This run uses the IHP SG13G2 PDK with a modified .lib file. The gates' delay, capacitance and power values were changed, so the results differ from those of the original IHP SG13G2. The other PDK files (.lef, .gds, wire RC) are unchanged.

**config.mk**
```make
export PLATFORM = ihp-sg13g2
export DESIGN_NAME = multicycle_controller
export DESIGN_NICKNAME = d
export VERILOG_FILES = /design/src/rtl/multicycle_controller.sv
export SDC_FILE = /design/constraint.sdc
export NUM_CORES = 1
export LEC_CHECK = 0
export ABC_CLOCK_PERIOD_IN_PS = 3800
export BUFFER_PORTS_ARGS = -buffer_cell sg13g2_buf_2
export CAP_MARGIN = 40
export CORE_UTILIZATION = 56
export DETAILED_ROUTE_END_ITERATION = 8
export LIB_FILES = /design/modified/sg13g2_stdcell_typ_1p20V_25C.lib
export PLACE_DENSITY = 0.86
export REMOVE_ABC_BUFFERS = 1
export SLEW_MARGIN = 20
export SYNTH_ARGS = -nofsm -noshare
export SYNTH_HDL_FRONTEND = slang
export SYNTH_SLANG_ARGS = --single-unit
export TNS_END_PERCENT = 5
```
**constraint.sdc**
```tcl
create_clock -name clk -period 3.8 [get_ports clk]
set_input_delay 0.19 -clock clk [delete_from_list [all_inputs] [get_ports clk]]
set_output_delay 0.19 -clock clk [all_outputs]
set_load 0.005 [all_outputs]
```
**src/rtl/multicycle_controller.sv**
```systemverilog
// multicycle_controller: multi-cycle FSM sequencing a shared-memory datapath with run/halt,
// a wait-state watchdog and a retired-instruction counter.
module multicycle_controller #(
  parameter int MAX_WAIT = 16,
  parameter int CNT_W    = 32
) (
  input  logic             clk,
  input  logic             reset,
  input  logic             run,
  input  logic [6:0]       opcode,
  input  logic [6:0]       funct7,
  input  logic [2:0]       funct3,
  input  logic             mem_ready,
  output logic             mem_req,
  output logic             i_or_d,
  output logic             pc_write,
  output logic             ir_write,
  output logic             reg_write,
  output logic             mem2reg,
  output logic             alu_src,
  output logic             mem_read,
  output logic             mem_write,
  output logic [3:0]       alu_cc,
  output logic             illegal,
  output logic             error,
  output logic [CNT_W-1:0] instr_count
);
  localparam int WW = (MAX_WAIT < 2) ? 1 : $clog2(MAX_WAIT);
  localparam logic [6:0] OP_R = 7'b0110011, OP_I = 7'b0010011, OP_LW = 7'b0000011, OP_SW = 7'b0100011;
  localparam logic [3:0] CC_ADD = 4'b0010;

  typedef enum logic [3:0] {
    S_FETCH, S_DECODE, S_EXEC, S_WB_ALU, S_ADDR, S_MEM_RD, S_WB_MEM, S_MEM_WR, S_ERROR
  } state_t;

  state_t           r_state, w_next;
  logic [WW-1:0]    r_wait;
  logic [CNT_W-1:0] r_count;
  logic             w_r, w_i, w_lw, w_sw, w_last, w_retire;
  logic [3:0]       w_cc;

  assign w_r    = opcode == OP_R;
  assign w_i    = opcode == OP_I;
  assign w_lw   = opcode == OP_LW;
  assign w_sw   = opcode == OP_SW;
  assign w_last = r_wait == WW'(MAX_WAIT - 1);
  assign w_cc   = funct3 == 3'b000 ? ((w_r && funct7 == 7'b0100000) ? 4'b0110 : CC_ADD) :
                  funct3 == 3'b111 ? 4'b0000 :
                  funct3 == 3'b110 ? 4'b0001 :
                  funct3 == 3'b100 ? 4'b1100 :
                  funct3 == 3'b010 ? 4'b0111 : CC_ADD;
  assign instr_count = r_count;

  always_comb begin
    w_next    = r_state;
    w_retire  = 1'b0;
    mem_req   = 1'b0;
    i_or_d    = 1'b0;
    pc_write  = 1'b0;
    ir_write  = 1'b0;
    reg_write = 1'b0;
    mem2reg   = 1'b0;
    alu_src   = 1'b0;
    mem_read  = 1'b0;
    mem_write = 1'b0;
    alu_cc    = 4'b0000;
    illegal   = 1'b0;
    error     = 1'b0;
    case (r_state)
      // a fetch already waiting keeps its request up even if run drops
      S_FETCH: begin
        mem_req  = run || r_wait != '0;
        mem_read = mem_req;
        pc_write = mem_req && mem_ready;
        ir_write = pc_write;
        w_next   = pc_write ? S_DECODE : S_FETCH;
      end
      S_DECODE: begin
        illegal = !(w_r || w_i || w_lw || w_sw);
        w_next  = (w_r || w_i) ? S_EXEC : (w_lw || w_sw) ? S_ADDR : S_FETCH;
      end
      S_EXEC: begin
        alu_src = w_i;
        alu_cc  = w_cc;
        w_next  = S_WB_ALU;
      end
      S_WB_ALU: begin
        alu_src   = w_i;
        alu_cc    = w_cc;
        reg_write = 1'b1;
        w_retire  = 1'b1;
        w_next    = S_FETCH;
      end
      S_ADDR: begin
        alu_src = 1'b1;
        alu_cc  = CC_ADD;
        w_next  = w_lw ? S_MEM_RD : S_MEM_WR;
      end
      S_MEM_RD: begin
        alu_src  = 1'b1;
        alu_cc   = CC_ADD;
        mem_req  = 1'b1;
        mem_read = 1'b1;
        i_or_d   = 1'b1;
        w_next   = mem_ready ? S_WB_MEM : S_MEM_RD;
      end
      S_WB_MEM: begin
        alu_src   = 1'b1;
        alu_cc    = CC_ADD;
        reg_write = 1'b1;
        mem2reg   = 1'b1;
        w_retire  = 1'b1;
        w_next    = S_FETCH;
      end
      S_MEM_WR: begin
        alu_src   = 1'b1;
        alu_cc    = CC_ADD;
        mem_req   = 1'b1;
        mem_write = 1'b1;
        i_or_d    = 1'b1;
        w_retire  = mem_ready;
        w_next    = mem_ready ? S_FETCH : S_MEM_WR;
      end
      S_ERROR: error = 1'b1;
      default: w_next = S_FETCH;
    endcase
    if (mem_req && !mem_ready && w_last) begin
      w_next   = S_ERROR;
      w_retire = 1'b0;
    end
    // outputs are forced low for as long as reset is held, without waiting for a clock
    if (!reset) begin
      {mem_req, i_or_d, pc_write, ir_write, reg_write, mem2reg, alu_src, mem_read, mem_write} = '0;
      alu_cc  = 4'b0000;
      illegal = 1'b0;
      error   = 1'b0;
    end
  end

  always_ff @(posedge clk or negedge reset) begin
    if (!reset) begin
      r_state <= S_FETCH;
      r_wait  <= '0;
      r_count <= '0;
    end else begin
      r_state <= w_next;
      r_wait  <= (mem_req && !mem_ready && !w_last) ? r_wait + 1'b1 : '0;
      if (w_retire) r_count <= r_count + 1'b1;
    end
  end
endmodule

```
**ihp-sg13g2_excerpts/config.mk**
```make
# Excerpt of ihp-sg13g2/config.mk
# The design's config.mk overrides what is set with ?=.
export DONT_USE_CELLS += \
sg13g2_lgcp_1 \
sg13g2_sighold \
sg13g2_slgcp_1 \
sg13g2_dfrbp_2
export IO_PLACER_V ?= Metal2
export IO_PLACER_H ?= Metal3
export MIN_ROUTING_LAYER    ?= Metal2
export MAX_ROUTING_LAYER    ?= Metal5
```
**ihp-sg13g2_excerpts/tech.lef**
```lef
# Excerpt of ihp-sg13g2/lef/sg13g2_tech.lef
LAYER Metal1
  TYPE ROUTING ;
  DIRECTION HORIZONTAL ;
  PITCH 0.42 ;
  WIDTH 0.16 ;
END Metal1
LAYER Metal2
  TYPE ROUTING ;
  DIRECTION VERTICAL ;
  PITCH 0.48 ;
  WIDTH 0.20 ;
END Metal2
LAYER Metal3
  TYPE ROUTING ;
  DIRECTION HORIZONTAL ;
  PITCH 0.42 ;
  WIDTH 0.20 ;
END Metal3
LAYER Metal4
  TYPE ROUTING ;
  DIRECTION VERTICAL ;
  PITCH 0.48 ;
  WIDTH 0.20 ;
END Metal4
LAYER Metal5
  TYPE ROUTING ;
  DIRECTION HORIZONTAL ;
  PITCH 0.42 ;
  WIDTH 0.20 ;
END Metal5
# Excerpt of ihp-sg13g2/lef/sg13g2_stdcell.lef
SITE CoreSite
  CLASS CORE ;
  SIZE 0.48 BY 3.78 ;
END CoreSite
```
**ihp-sg13g2_excerpts/setRC.tcl**
```tcl
# Excerpt of ihp-sg13g2/setRC.tcl
# kohm/um and pF/um, for estimates until the routed wires are extracted.
set_layer_rc -layer Metal2 -resistance 2.53519E-03 -capacitance 1.69121E-04
set_layer_rc -layer Metal3 -resistance 1.54329E-03 -capacitance 1.82832E-04
set_layer_rc -layer Metal4 -resistance 6.31424E-04 -capacitance 1.66454E-04
set_layer_rc -layer Metal5 -resistance 6.84051E-04 -capacitance 8.57431E-05
set_wire_rc -signal -resistance 2.07259E-03 -capacitance 1.73072E-04
set_wire_rc -clock -resistance 2.48603E-03 -capacitance 1.44812E-04
```
**ihp-sg13g2_excerpts/modified/cells.lib**
```liberty
/* Modified .lib (not the original IHP SG13G2 values) */
/* An excerpt, not the whole library; the values are the modified ones that the flow read. Cells:
   for some kinds of gate, the type with the most instances after synthesis of the first run. Some
   cells of the worst setup path after synthesis of the first run are included. Delay tables are
   given for some arcs of that path, cut to the rows and columns near its slews and loads. Where
   several tables fit an arc's edges, the slowest sets its delay; tables that set no delay on this
   path are left out. Further tables are examples, with their first few index points only.
   Everything else is left out. */
/* /design/modified/sg13g2_stdcell_typ_1p20V_25C.lib (modified) */
library (sg13g2_stdcell_typ_1p20V_25C) {
  delay_model : table_lookup;
  capacitive_load_unit (1,pf);
  leakage_power_unit : "1pW";
  time_unit : "1ns";
  voltage_unit : "1V";
  nom_voltage : 1.2;
  power_lut_template (POWER_7x7ds1) {
    variable_1 : input_transition_time;
    variable_2 : total_output_net_capacitance;
  }
  lu_table_template (TIMING_DELAY_7x7ds1) {
    variable_1 : input_net_transition;
    variable_2 : total_output_net_capacitance;
  }
  power_lut_template (passive_POWER_7x1ds1) {
    variable_1 : input_transition_time;
  }
  cell (sg13g2_a21oi_1) {
    area : 9.072;
    cell_leakage_power : 265.587;
    pin (Y) {
      direction : "output";
      function : "!((A1*A2)+B1)";
      timing () {
        related_pin : "A1";
        timing_sense : negative_unate;
        timing_type : combinational;
        cell_rise (TIMING_DELAY_7x7ds1) {
          index_1 ("0.0186, 0.0966, 0.174");
          index_2 ("0.001, 0.0234");
          values ( \
            "0.0417501, 0.159046", \
            "0.0646565, 0.187934", \
            "0.0771956, 0.212222" \
          );
        }
      }
    }
    pin (A1) {
      direction : "input";
      capacitance : 0.00241114;
    }
    pin (A2) {
      direction : "input";
      capacitance : 0.00243959;
    }
    pin (B1) {
      direction : "input";
      capacitance : 0.00230263;
    }
  }
  cell (sg13g2_and4_1) {
    area : 14.5152;
    cell_leakage_power : 247.612;
    pin (X) {
      direction : "output";
      function : "(A*B*C*D)";
      timing () {
        related_pin : "A";
        timing_sense : positive_unate;
        timing_type : combinational;
        cell_rise (TIMING_DELAY_7x7ds1) {
          index_1 ("0.0186, 0.0966, 0.174");
          index_2 ("0.001, 0.0234, 0.039");
          values ( \
            "0.0910264, 0.15732, 0.193774", \
            "0.115088, 0.18193, 0.21832", \
            "0.13474, 0.202316, 0.238948" \
          );
        }
      }
    }
    pin (A) {
      direction : "input";
      capacitance : 0.00172993;
    }
    pin (B) {
      direction : "input";
      capacitance : 0.00182193;
    }
    pin (C) {
      direction : "input";
      capacitance : 0.00181857;
    }
    pin (D) {
      direction : "input";
      capacitance : 0.00182438;
    }
  }
  cell (sg13g2_buf_1) {
    area : 7.2576;
    cell_leakage_power : 190.848;
    pin (X) {
      direction : "output";
      function : "A";
    }
    pin (A) {
      direction : "input";
      capacitance : 0.00192388;
    }
  }
  cell (sg13g2_buf_16) {
    area : 45.36;
    pin (X) {
      direction : "output";
      function : "A";
      timing () {
        related_pin : "A";
        timing_sense : positive_unate;
        timing_type : combinational;
        cell_fall (TIMING_DELAY_7x7ds1) {
          index_1 ("0.0186, 0.0966");
          index_2 ("0.001, 0.3744");
          values ( \
            "0.0763787, 0.156768", \
            "0.12119, 0.203144" \
          );
        }
      }
    }
    pin (A) {
      direction : "input";
      capacitance : 0.0144924;
    }
  }
  cell (sg13g2_dfrbpq_1) {
    area : 48.9888;
    cell_leakage_power : 1112.92;
    pin (Q) {
      direction : "output";
      function : "IQ";
      timing () {
        related_pin : "CLK";
        timing_sense : non_unate;
        timing_type : rising_edge;
        cell_fall (TIMING_DELAY_7x7ds1) {
          index_1 ("0.0186, 0.0966, 0.174");
          index_2 ("0.001, 0.0234");
          values ( \
            "0.172799, 0.234212", \
            "0.214921, 0.276475", \
            "0.243238, 0.30476" \
          );
        }
      }
    }
    pin (CLK) {
      direction : "input";
      capacitance : 0.00268659;
      internal_power () {
        rise_power (passive_POWER_7x1ds1) {
          index_1 ("0.0186, 0.0966");
          values ( \
            "0.0194424, 0.0187625" \
          );
        }
      }
    }
    pin (D) {
      direction : "input";
      capacitance : 0.00137703;
    }
    pin (RESET_B) {
      direction : "input";
      capacitance : 0.00493406;
    }
    ff (IQ,IQN) {
      clear : "RESET_B'";
      clocked_on : "CLK";
      next_state : "D";
    }
  }
  cell (sg13g2_inv_1) {
    area : 5.4432;
    cell_leakage_power : 93.2447;
    pin (Y) {
      direction : "output";
      function : "!(A)";
      timing () {
        related_pin : "A";
        timing_sense : negative_unate;
        timing_type : combinational;
        cell_rise (TIMING_DELAY_7x7ds1) {
          index_1 ("0.0186, 0.0966");
          index_2 ("0.001, 0.0234, 0.039");
          values ( \
            "0.0143953, 0.0594278, 0.0896959", \
            "0.0278834, 0.0891653, 0.120639" \
          );
        }
      }
    }
    pin (A) {
      direction : "input";
      capacitance : 0.00249468;
    }
  }
  cell (sg13g2_nand2_1) {
    area : 7.2576;
    cell_leakage_power : 174.678;
    pin (Y) {
      direction : "output";
      function : "!(A*B)";
      internal_power () {
        related_pin : "B";
        rise_power (POWER_7x7ds1) {
          index_1 ("0.0186, 0.0966, 0.174");
          index_2 ("0.001, 0.0234");
          values ( \
            "0.00260868, 0.00280599", \
            "0.00240467, 0.00262394", \
            "0.00256025, 0.00254147" \
          );
        }
      }
    }
    pin (A) {
      direction : "input";
      capacitance : 0.00279935;
    }
    pin (B) {
      direction : "input";
      capacitance : 0.00288878;
    }
  }
  cell (sg13g2_nand3b_1) {
    area : 12.7008;
    pin (Y) {
      direction : "output";
      function : "!(!A_N*B*C)";
      timing () {
        related_pin : "C";
        timing_sense : negative_unate;
        timing_type : combinational;
        cell_rise (TIMING_DELAY_7x7ds1) {
          index_1 ("0.0186, 0.0966");
          index_2 ("0.001, 0.0234");
          values ( \
            "0.0346606, 0.105734", \
            "0.0683396, 0.153832" \
          );
        }
      }
    }
    pin (A_N) {
      direction : "input";
      capacitance : 0.00215588;
    }
    pin (B) {
      direction : "input";
      capacitance : 0.0028839;
    }
    pin (C) {
      direction : "input";
      capacitance : 0.00290014;
    }
  }
  cell (sg13g2_nand4_1) {
    area : 10.8864;
    pin (Y) {
      direction : "output";
      function : "!(A*B*C*D)";
      timing () {
        related_pin : "D";
        timing_sense : negative_unate;
        timing_type : combinational;
        cell_fall (TIMING_DELAY_7x7ds1) {
          index_1 ("0.0186, 0.0966, 0.174, 0.3294");
          index_2 ("0.001, 0.0234");
          values ( \
            "0.0912519, 0.286979", \
            "0.119673, 0.318984", \
            "0.13915, 0.34478", \
            "0.167739, 0.389417" \
          );
        }
      }
    }
    pin (A) {
      direction : "input";
      capacitance : 0.0027849;
    }
    pin (B) {
      direction : "input";
      capacitance : 0.00292003;
    }
    pin (C) {
      direction : "input";
      capacitance : 0.0029382;
    }
    pin (D) {
      direction : "input";
      capacitance : 0.00290936;
    }
  }
  cell (sg13g2_nor2_1) {
    area : 7.2576;
    cell_leakage_power : 190.724;
    pin (Y) {
      direction : "output";
      function : "!(A+B)";
    }
    pin (A) {
      direction : "input";
      capacitance : 0.0031319;
    }
    pin (B) {
      direction : "input";
      capacitance : 0.00300663;
    }
  }
  cell (sg13g2_nor4_2) {
    area : 21.7728;
    pin (Y) {
      direction : "output";
      function : "!(A+B+C+D)";
      timing () {
        related_pin : "C";
        timing_sense : negative_unate;
        timing_type : combinational;
        cell_rise (TIMING_DELAY_7x7ds1) {
          index_1 ("0.0966, 0.174, 0.3294");
          index_2 ("0.001, 0.0468, 0.078");
          values ( \
            "0.1048, 0.357292, 0.525642", \
            "0.119283, 0.379394, 0.547962", \
            "0.140055, 0.424179, 0.594329" \
          );
        }
      }
    }
    pin (A) {
      direction : "input";
      capacitance : 0.00593165;
    }
    pin (B) {
      direction : "input";
      capacitance : 0.00588867;
    }
    pin (C) {
      direction : "input";
      capacitance : 0.00584222;
    }
    pin (D) {
      direction : "input";
      capacitance : 0.00569999;
    }
  }
  cell (sg13g2_o21ai_1) {
    area : 9.072;
    cell_leakage_power : 215.288;
    pin (Y) {
      direction : "output";
      function : "!((A1+A2)*B1)";
      timing () {
        related_pin : "A1";
        timing_sense : negative_unate;
        timing_type : combinational;
        cell_rise (TIMING_DELAY_7x7ds1) {
          index_1 ("0.0186, 0.0966, 0.174");
          index_2 ("0.001, 0.0234");
          values ( \
            "0.0835519, 0.279534", \
            "0.119185, 0.32004", \
            "0.142355, 0.354706" \
          );
        }
      }
    }
    pin (A1) {
      direction : "input";
      capacitance : 0.0023938;
    }
    pin (A2) {
      direction : "input";
      capacitance : 0.00237183;
    }
    pin (B1) {
      direction : "input";
      capacitance : 0.00227884;
    }
  }
  cell (sg13g2_or2_1) {
    area : 9.072;
    cell_leakage_power : 226.343;
    pin (X) {
      direction : "output";
      function : "(A+B)";
      timing () {
        related_pin : "A";
        timing_sense : positive_unate;
        timing_type : combinational;
        cell_rise (TIMING_DELAY_7x7ds1) {
          index_1 ("0.0186, 0.0966");
          index_2 ("0.001, 0.0234");
          values ( \
            "0.0394567, 0.0856387", \
            "0.0654713, 0.11202" \
          );
        }
      }
    }
    pin (A) {
      direction : "input";
      capacitance : 0.00222187;
    }
    pin (B) {
      direction : "input";
      capacitance : 0.00206741;
    }
  }
  cell (sg13g2_xnor2_1) {
    area : 14.5152;
    cell_leakage_power : 276.569;
    pin (Y) {
      direction : "output";
      function : "!(A^B)";
      timing () {
        related_pin : "B";
        timing_sense : positive_unate;
        timing_type : combinational;
        when : "A";
        cell_fall (TIMING_DELAY_7x7ds1) {
          index_1 ("0.0966, 0.174");
          index_2 ("0.001, 0.0234, 0.039");
          values ( \
            "0.0904435, 0.17193, 0.227473", \
            "0.108531, 0.191024, 0.246548" \
          );
        }
      }
      internal_power () {
        related_pin : "B";
        rise_power (POWER_7x7ds1) {
          index_1 ("0.0186, 0.0966");
          index_2 ("0.001, 0.0234, 0.039");
          values ( \
            "0.00914786, 0.00910984, 0.0089023", \
            "0.00876009, 0.00894139, 0.00889733" \
          );
        }
      }
    }
    pin (A) {
      direction : "input";
      capacitance : 0.00449743;
    }
    pin (B) {
      direction : "input";
      capacitance : 0.00407065;
    }
  }
}
```
(results with the modified .lib)
**Use of the excerpt's cells after synthesis of the first run**

Cells by type:

| library cell | count | area (sq um) |
|---|---|---|
| dfrbpq_1 | 40 | 1959.6 |
| xnor2_1 | 25 | 362.9 |
| nand2_1 | 23 | 166.9 |
| nor2_1 | 16 | 116.1 |
| inv_1 | 12 | 65.3 |
| nand4_1 | 9 | 98.0 |
| a21oi_1 | 9 | 81.6 |
| o21ai_1 | 6 | 54.4 |
| buf_1 | 6 | 43.5 |
| and4_1 | 5 | 72.6 |
| nand3b_1 | 2 | 25.4 |
| or2_1 | 2 | 18.1 |
| buf_16 | 1 | 45.4 |
| nor4_2 | 1 | 21.8 |
| types not in the excerpt (12) | 63 | 671.3 |
| all cells | 220 | 3803.0 |

**Slew, load and delay along the worst setup path after synthesis of the first run**

No wires, ideal clock.

- Path kind: reg-to-reg
- Clock arrival at the launching flip-flop: 0.0000 ns

Arcs:

| library cell | pins | transitions | slew at the input (ns) | fanout | output load (pF) | arc delay (ns) |
|---|---|---|---|---|---|---|
| dfrbpq_1 | CLK -> Q | rise -> fall | 0.0000 | 1 | 0.0142 | 0.1991 |
| buf_16 | A -> X | fall -> fall | 0.0588 | 10 | 0.0289 | 0.1055 |
| nand3b_1 | C -> Y | fall -> rise | 0.0275 | 5 | 0.0131 | 0.0778 |
| nand4_1 | D -> Y | rise -> fall | 0.0823 | 4 | 0.0162 | 0.2488 |
| nor4_2 | C -> Y | fall -> rise | 0.2327 | 6 | 0.0191 | 0.2333 |
| nand4_1 | D -> Y | rise -> fall | 0.2144 | 1 | 0.0040 | 0.1752 |
| xnor2_1 | B -> Y | fall -> fall | 0.1034 | 1 | 0.0014 | 0.0934 |

- Arrival: 1.1332 ns
- Data required time: 3.6643 ns
- Slack: 2.5311 ns

(results with the modified .lib)
==> results of run 1 <==
[final timing paths]
path,endpoint,slack [ns],cells after the start
max reg2reg,instr_count[27]$_DFFE_PN0P_,2.34,5
max in group asynchronous,instr_count[4]$_DFFE_PN0P_,2.67,5
min in group asynchronous,r_wait[1]$_DFF_PN0_,0.18,1
min reg2reg,instr_count[31]$_DFFE_PN0P_,0.30,1
min,r_state[2]$_DFFE_PN0P_,0.17,3
max,mem_read,2.32,6
[metal layers]
| metal | vias up | wire [um] | global-route usage |
|---|---|---|---|
| Metal5 | - | 0 | 0 |
| Metal1 | 942 | - | - |
| Metal4 | 0 | 78 | 0 |
| Metal2 | 767 | 3789 | 0.1895 |
| Metal3 | 11 | 3085 | 0.1151 |
[power by group through the flow]
stage	Clock [mW]	Combinational [mW]	Sequential [mW]
after floorplan	0	0.0904	1.10
final	0.249	0.183	1.08
after global routing	0.268	0.204	1.08
after global placement	0	0.180	1.09
after detailed placement	0	0.182	1.09
after CTS	0.253	0.183	1.08
[flip-flops by register name, summed over array words and instances (netlist names)]
signal       count
r_wait           4
r_state          4
instr_count     32
[layout by cell type (no fill, tap or decap), drive strengths merged]
master / count
nor2: 16
inv: 12
and3: 1
xor2: 12
or2: 3
a221oi: 1
a21oi: 9
nor4: 9
nand3: 13
and4: 5
nand2b: 4
a21o: 1
buf: 87
nor3: 12
nand2: 23
xnor2: 25
or4: 1
and2: 5
nor2b: 4
o21ai: 6
dfrbpq: 40
nand4: 9
nand3b: 2
[logic make-up (layout without fill, tap and decap cells)]
logic type,after synthesis,after routing,share of synthesized area
simple gates,107,107,0.2600
compound gates,17,17,0.04294
buf+inv,19,99,0.04055
flops,40,40,0.5153
xor+xnor,37,37,0.1412
[metrics by stage]
step	hold WS (ns)	utilization	cell area (um2)	total power, mW
after floorplan	0.2814	-	3714	1.187
after global placement	0.2832	0.6756	4402	1.272
after detailed placement	0.2922	0.6756	4402	1.276
after CTS	0.1580	0.6956	4532	1.515
after global routing	0.1573	0.6956	4532	1.552
final	0.1677	0.6956	4532	1.511
[worst register-to-register path, delay by kind of cell, from the launching register on]
kind          cells  stage delay, ns
xor+xnor          1            0.11
flops             1            0.28
simple gates      4            0.94
[area by class of cell]
cell class | instances | area [um2]
clock buffer | 9 | 130.6
sequential | 40 | 1960
inverter | 12 | 65.32
timing repair buffer | 78 | 687.7
fill | 305 | 1983
multi-input combinational | 161 | 1689
==> impl_metrics.json, run 1 <==
{
  "run_status": "finished, final reports clean",
  "routed_wirelength_um": 6952,
  "cts_setup_buffers": 0,
  "yosys_warnings": 1,
  "ios": 68,
  "fin_tns_setup_ns": 0,
  "startpoint": "r_state[0]$_DFFE_PN0P_",
  "drc": 0,
  "clk_pin_slew_ns": 0.05,
  "synth_top_area_share": 0.5153,
  "grt_pass1_wl_um": 11250,
  "ys_seq_area_frac": 0.5153,
  "n_antenna_cell": 0,
  "clock_sinks": 40,
  "final_nets": 323,
  "drtIter0Drc": 94,
  "yosysUniqueCellTypes": 26,
  "root_buffer": "buf_4",
  "switchingPower_mw": 0.1772,
  "drv_slew": 0,
  "setup_viol_count_final": 0,
  "path_buf_inv": 2,
  "final_cells": 300,
  "grt_max_degree": 9,
  "cp_cell_sequence": "buf_1, nor3_1, o21ai_1, a21oi_1, nor2b_1, buf_2",
  "crit_type": "reg2out",
  "skew_ns": 0.007010,
  "antenna_left": 0,
  "via_per_inst": 5.733,
  "syn2layout_area_growth_pct": 19.18,
  "dp.cells": 291,
  "tritoncts": "done",
  "swShare": 0.1173,
  "die_y_um": 117.4,
  "tightest_slew_ns": 0.3599,
  "hold_path.class": "in2reg",
  "drtPass1Iterations": 4,
  "drive_gt1_frac": 0.2600,
  "slew-limit-headroom": 0.8565,
  "startpoint_type": "flip-flop",
  "critPathTopFamily": "simple AND/OR/NAND/NOR gates",
  "ctsResizeCount": 0,
  "cp.arrival_ns": 1.29,
  "synthesis.area_per_instance_um2": 17.29,
  "synthFlopType": "dfrbpq_1",
  "ctsHoldBuffers": 0,
  "core.rowCount": 21,
  "drv_fanout": 0,
  "antenna_found_initial": 0,
  "clk-insertion-delay-late_ns": 0.27,
  "overflow": 0,
  "hold_viol_final": 0,
  "port_buffers": 67,
  "cts_buffer_depth": 2,
  "reg2reg_from": "instr_count[14]$_DFFE_PN0P_",
  "p_per_area_mw_per_mm2": 333.3,
  "yosysTopAreaCell": "dfrbpq_1",
  "dieArea_mm2": 0.01378,
  "seq_power_share": 0.714,
  "intPower_mw": 1.333,
  "synth.area.top_cells": "dfrbpq_1, xnor2_1, xor2_1",
  "leakage_nw": 237.2,
  "required_ns": 3.61,
  "grt_usage": 0.07379,
  "mappedNetlistArea_mm2": 0.003803,
  "synth_cells": 220,
  "power_frac_clock": 0.165,
  "path_max_fanout": 8,
  "post-route-period-util": 0.3902,
  "worstHoldStart": "opcode[4]",
  "ys_ff_latch": 40,
  "place_ws_ns": 2.352,
  "post-synth-top-count-cell": "dfrbpq_1",
  "cap_violations": 0,
  "vdd.ir_drop.worst_uv": 2656,
  "grt_pass1_vias": 1790,
  "via_count": 1720,
  "cts-buffers-inserted": 9,
  "hpwl_um": 5663,
  "fin_ws_ns": 2.317,
  "crit_path_top_delay_cell": "dfrbpq_1",
  "n_tap_cell": 0,
  "synth_top_cells_by_count": "dfrbpq_1, xnor2_1, nand2_1, nor2_1, nand3_1",
  "coreArea_mm2": 0.006516,
  "initial_utilization": 0.5837,
  "die_x_um": 117.4,
  "max_freq_mhz": 674.5,
  "setup.worst_path.end_class": "primary output",
  "combPwrFrac": 0.121,
  "max_stage_delay_ns": 0.21,
  "h-tree-depth": 3,
  "wl_per_cell_um": 23.17,
  "place_congestion": 0.5371,
  "grt_setup_unrepaired": "false",
  "period_needed_ns": 1.483
}
Note: power is estimated with default switching activity, not from simulation.
==> inputs of run 2 (changes only) <==
ABC_CLOCK_PERIOD_IN_PS = 1350   (was 3800)
CORE_UTILIZATION = 47   (was 56)
PLACE_DENSITY = 0.77   (was 0.86)
clock period = 1.35 ns   (was 3.8 ns; I/O delays follow)
(results with the modified .lib)
==> run 2 against run 1 <==
Effect of this change: clock-buffer cell count stayed put; core utilization is 8.5 points lower; critical endpoint is now alu_cc[3]; sequential share of layout area is 1.9 points lower; largest power group unchanged; die area is 13% higher.
==> impl_metrics.json, run 2 (synthesized netlist as in run 1, its figures left out) <==
{
  "cp_cell_sequence": "buf_2, buf_1, nand2_1, nor4_1, buf_2",
  "drv_fanout": 0,
  "cap_violations": 0,
  "crit_type": "reg2out",
  "antenna_found_initial": 0,
  "ios": 68,
  "skew_ns": 0.004178,
  "setup_viol_count_final": 0,
  "routed_wirelength_um": 7293,
  "die_y_um": 125.0,
  "crit_path_top_delay_cell": "dfrbpq_1",
  "clk_pin_slew_ns": 0.05,
  "drtPass1Iterations": 4,
  "drc": 0,
  "cts_buffer_depth": 2,
  "cts-buffers-inserted": 9,
  "period_needed_ns": 1.250,
  "final_cell_mix": "buf_2, dfrbpq_1, buf_1",
  "place_congestion": 0.5780,
  "n_tap_cell": 0,
  "die_x_um": 125.0,
  "n_antenna_cell": 0,
  "root_buffer": "buf_4",
  "initial_utilization": 0.4899,
  "grt_setup_unrepaired": "true",
  "dieArea_mm2": 0.01561,
  "crit_path_frequent_cell": "buf_2",
  "via_per_inst": 5.578,
  "hpwl_um": 5820,
  "port_buffers": 67,
  "startpoint_type": "flip-flop",
  "tritoncts": "done",
  "antenna_left": 0,
  "grt_usage": 0.06805,
  "overflow": 0,
  "core.rowCount": 23,
  "drive_gt1_frac": 0.2764,
  "path_max_fanout": 8,
  "fin_tns_setup_ns": 0,
  "via_count": 1796,
  "max_freq_mhz": 799.7,
  "hold_viol_final": 0,
  "p_per_area_mw_per_mm2": 911.1,
  "tightest_slew_ns": 0.3821,
  "final_nets": 345,
  "hold_ws_ns": 0.04155,
  "max_stage_delay_ns": 0.21,
  "coreArea_mm2": 0.007762,
  "required_ns": 1.28,
  "grt_pass1_vias": 1902,
  "hold_path.class": "in2reg",
  "ctsHoldBuffers": 0,
  "vdd.ir_drop.worst_uv": 6890,
  "cp.arrival_ns": 1.18,
  "grt_max_degree": 9,
  "wl_per_cell_um": 22.65,
  "drv_slew": 0,
  "mostFrequentLayoutCell": "buf_2",
  "drtIter0Drc": 123,
  "leakage_nw": 324.5,
  "largest_reg_flops": 32,
  "power.total_mw": 4.321,
  "post-route-period-util": 0.9262,
  "setup.worst_path.end_class": "primary output",
  "syn2layout_area_growth_pct": 24.71,
  "h-tree-depth": 3,
  "clk-insertion-delay-late_ns": 0.26,
  "clock_sinks": 40,
  "run_status": "finished, final reports clean",
  "slew-limit-headroom": 0.8476,
  "final_cells": 322,
  "grt_pass1_wl_um": 11840,
  "dp.cells": 311
}
==> run 2: worst paths after layout <==
kind | to | cells past startpoint | from | slack, ns
setup / recovery | alu_cc[3] | 5 | r_state[1]$_DFFE_PN0P_ | 0.1
min in group asynchronous | instr_count[29]$_DFFE_PN0P_ | 1 | reset | 0.05
setup reg to reg | instr_count[11]$_DFFE_PN0P_ | 6 | r_state[2]$_DFFE_PN0P_ | 0.11
hold reg to reg | instr_count[31]$_DFFE_PN0P_ | 1 | instr_count[31]$_DFFE_PN0P_ | 0.30
hold / removal | r_state[2]$_DFFE_PN0P_ | 3 | opcode[4] | 0.04
max in group asynchronous | r_wait[3]$_DFF_PN0_ | 3 | reset | 0.69
==> run 2: worst max-delay path, delay by kind of cell, from the launching register on <==
family	cells	cell delay, ns
DFF	1	0.21
buffers and inverters	3	0.47
and+or+nand+nor	2	0.24
==> run 2: cell type report <==
cell class                      instances  area (um2)
Fill cell                             412        3019
Sequential cell                        40        1960
Multi-Input combinational cell        161        1725
Timing Repair Buffer                  100       861.8
Clock buffer                            9       130.6
Inverter                               12       65.32
==> run 2: per-layer routing <==
metal	vias to the layer above	wire length, um	share of wire	GRT usage
Metal1	986	-	-	-
Metal2	797	3733	0.51	0.1650
Metal3	13	3500	0.48	0.1134
Metal4	0	59	0.0081	0
Metal5	-	0	0	0
==> run 2: power breakdown <==
part,switching [mW],internal [mW],total [mW]
registers,0.0363,2.98,3.02
logic,0.249,0.355,0.604
clock network,0.229,0.469,0.699
==> run 2: repair_timing <==
action                                  CTS  global route
resized for setup                         1            10
endpoints found under the hold margin     0             0
setup buffers                             2             0
endpoints found under the setup margin    2            15
==> run 2: through the flow <==
step | instance area (um2) | util | setup slack (ns)
2_1_floorplan | 3714 | - | 0.03970
3_3_place_gp | 4549 | 0.5860 | 0.1191
3_5_place_dp | 4549 | 0.5860 | 0.06403
4_1_cts | 4696 | 0.6050 | 0.008215
5_1_grt | 4743 | 0.6110 | -0.02200
6_report | 4743 | 0.6110 | 0.09960
==> inputs of run 3 (changes only) <==
HOLD_SLACK_MARGIN = 0.1   (was default)
(results with the modified .lib)
==> run 3 against run 2 <==
Effect of this change: sequential share of layout area shrank 0.73 points; routed wire length rose by 2.6%; first-iteration DRC count unchanged; largest cell class unchanged; combinational power increased by 3%; final cell count is 1.6% higher.
==> impl_metrics.json, run 3 (synthesized netlist as in run 1, its figures left out) <==
{
  "startpoint": "r_state[2]$_DFFE_PN0P_",
  "drtPass1Iterations": 4,
  "drv_slew": 0,
  "mostFrequentLayoutCell": "buf_2",
  "path_max_fanout": 5,
  "slew-limit-headroom": 0.8554,
  "drive_gt1_frac": 0.2752,
  "startpoint_type": "flip-flop",
  "n_tap_cell": 0,
  "hpwl_um": 5820,
  "tightest_slew_ns": 0.3626,
  "overflow": 0,
  "cp.arrival_ns": 1.37,
  "power.total_mw": 4.341,
  "drtIter0Drc": 123,
  "syn2layout_area_growth_pct": 26.96,
  "clk-insertion-delay-late_ns": 0.27,
  "grt_pass1_wl_um": 12070,
  "max_freq_mhz": 806.7,
  "skew_ns": 0.006515,
  "routed_wirelength_um": 7481,
  "cts_buffer_depth": 2,
  "port_buffers": 67,
  "leakage_nw": 320.5,
  "coreArea_mm2": 0.007762,
  "initial_utilization": 0.4899,
  "grt_pass1_vias": 1933,
  "largest_reg_flops": 32,
  "clk_pin_slew_ns": 0.05,
  "fin_tns_setup_ns": 0,
  "root_buffer": "buf_4",
  "die_y_um": 125.0,
  "final_cell_mix": "buf_2, dfrbpq_1, buf_1",
  "setup_viol_count_final": 0,
  "hold_path.class": "in2reg",
  "setup.worst_path.end_class": "flip-flop",
  "required_ns": 1.48,
  "worstHoldStart": "mem_ready",
  "clock_sinks": 40,
  "place_congestion": 0.5780,
  "via_per_inst": 5.590,
  "run_status": "finished, final reports clean",
  "crit_type": "reg2reg",
  "period_needed_ns": 1.240,
  "antenna_found_initial": 0,
  "die_x_um": 125.0,
  "wl_per_cell_um": 22.88,
  "p_per_area_mw_per_mm2": 899.1,
  "grt_usage": 0.06929,
  "dieArea_mm2": 0.01561,
  "vdd.ir_drop.worst_uv": 6836,
  "reg2reg_from": "r_state[2]$_DFFE_PN0P_",
  "drc": 0,
  "n_antenna_cell": 0,
  "hold_viol_final": 0,
  "post-route-period-util": 0.9183,
  "num-fill-cells": 404,
  "tritoncts": "done",
  "cts-buffers-inserted": 9,
  "ios": 68,
  "antenna_left": 0,
  "via_count": 1828,
  "core.rowCount": 23,
  "h-tree-depth": 3,
  "final_nets": 350,
  "drv_fanout": 0,
  "cap_violations": 0,
  "grt_setup_unrepaired": "true",
  "grt_max_degree": 9
}
-- run 3: cell count changes in the layout (fill, tap and decap cells not counted) --
| cell | previous run | this run |
|---|---|---|
| dlygate4sd3_1 | 0 | 5 |
| nand2_1 | 23 | 22 |
| nand2_2 | 0 | 1 |
-- run 3: metrics by stage --
| stage | hold slack, ns | setup WS, ns | instance area, um2 | instances | utilization |
|---|---|---|---|---|---|
| after global placement | 0.2873 | 0.1191 | 4549 | 311 | 0.5860 |
| after detailed placement | 0.2898 | 0.06403 | 4549 | 311 | 0.5860 |
| after floorplan | 0.1612 | 0.03970 | 3714 | 213 | - |
| final | 0.1395 | 0.1103 | 4828 | 327 | 0.6220 |
| after global routing | 0.1436 | -0.01768 | 4828 | 327 | 0.6220 |
| after CTS | 0.1223 | 0.008247 | 4777 | 327 | 0.6155 |
-- run 3: worst paths after layout --
kind / slack (ns) / cells after the start / to
setup reg to reg: 0.11 / 6 / instr_count[11]$_DFFE_PN0P_
hold / removal: 0.14 / 4 / r_state[3]$_DFFE_PN0P_
max in group asynchronous: 0.70 / 3 / r_wait[3]$_DFF_PN0_
setup / recovery: 0.11 / 6 / instr_count[11]$_DFFE_PN0P_
min in group asynchronous: 0.31 / 2 / instr_count[30]$_DFFE_PN0P_
hold reg to reg: 0.30 / 1 / instr_count[31]$_DFFE_PN0P_
-- run 3: what timing repair did --
action	in CTS	in global routing
gates resized for setup	1	11
hold buffers	5	0
endpoints found under the hold margin	8	0
pin swaps	0	0
setup buffers	2	0
endpoints found under the setup margin	2	15
-- run 3: final cells by class --
| class | instances | area, um2 | share of cell area |
|---|---|---|---|
| Multi-Input combinational cell | 161 | 1729 | 0.3581 |
| Timing Repair Buffer | 105 | 943.5 | 0.1954 |
| Clock buffer | 9 | 130.6 | 0.02706 |
| Sequential cell | 40 | 1960 | 0.4059 |
| Inverter | 12 | 65.32 | 0.01353 |
-- run 3: worst max-delay path, cell delays in order (launching register included) --
cell and delay [ns]:
dfrbpq_1 0.23, nand3b_1 0.12, nand4_1 0.21, buf_1 0.18
nor2_2 0.13, nand3_1 0.14, xnor2_1 0.11
-- run 3: power breakdown --
group	switching [mW]	internal (mW)
clock network	0.232	0.469
logic	0.252	0.369
registers	0.0368	2.98
-- run 3: per-layer routing --
| metal | vias up | routed length, um | GRT usage |
|---|---|---|---|
| Metal5 | - | 0 | 0 |
| Metal4 | 0 | 103 | 0.0003055 |
| Metal3 | 24 | 3536 | 0.1136 |
| Metal2 | 808 | 3840 | 0.1702 |
| Metal1 | 996 | - | - |
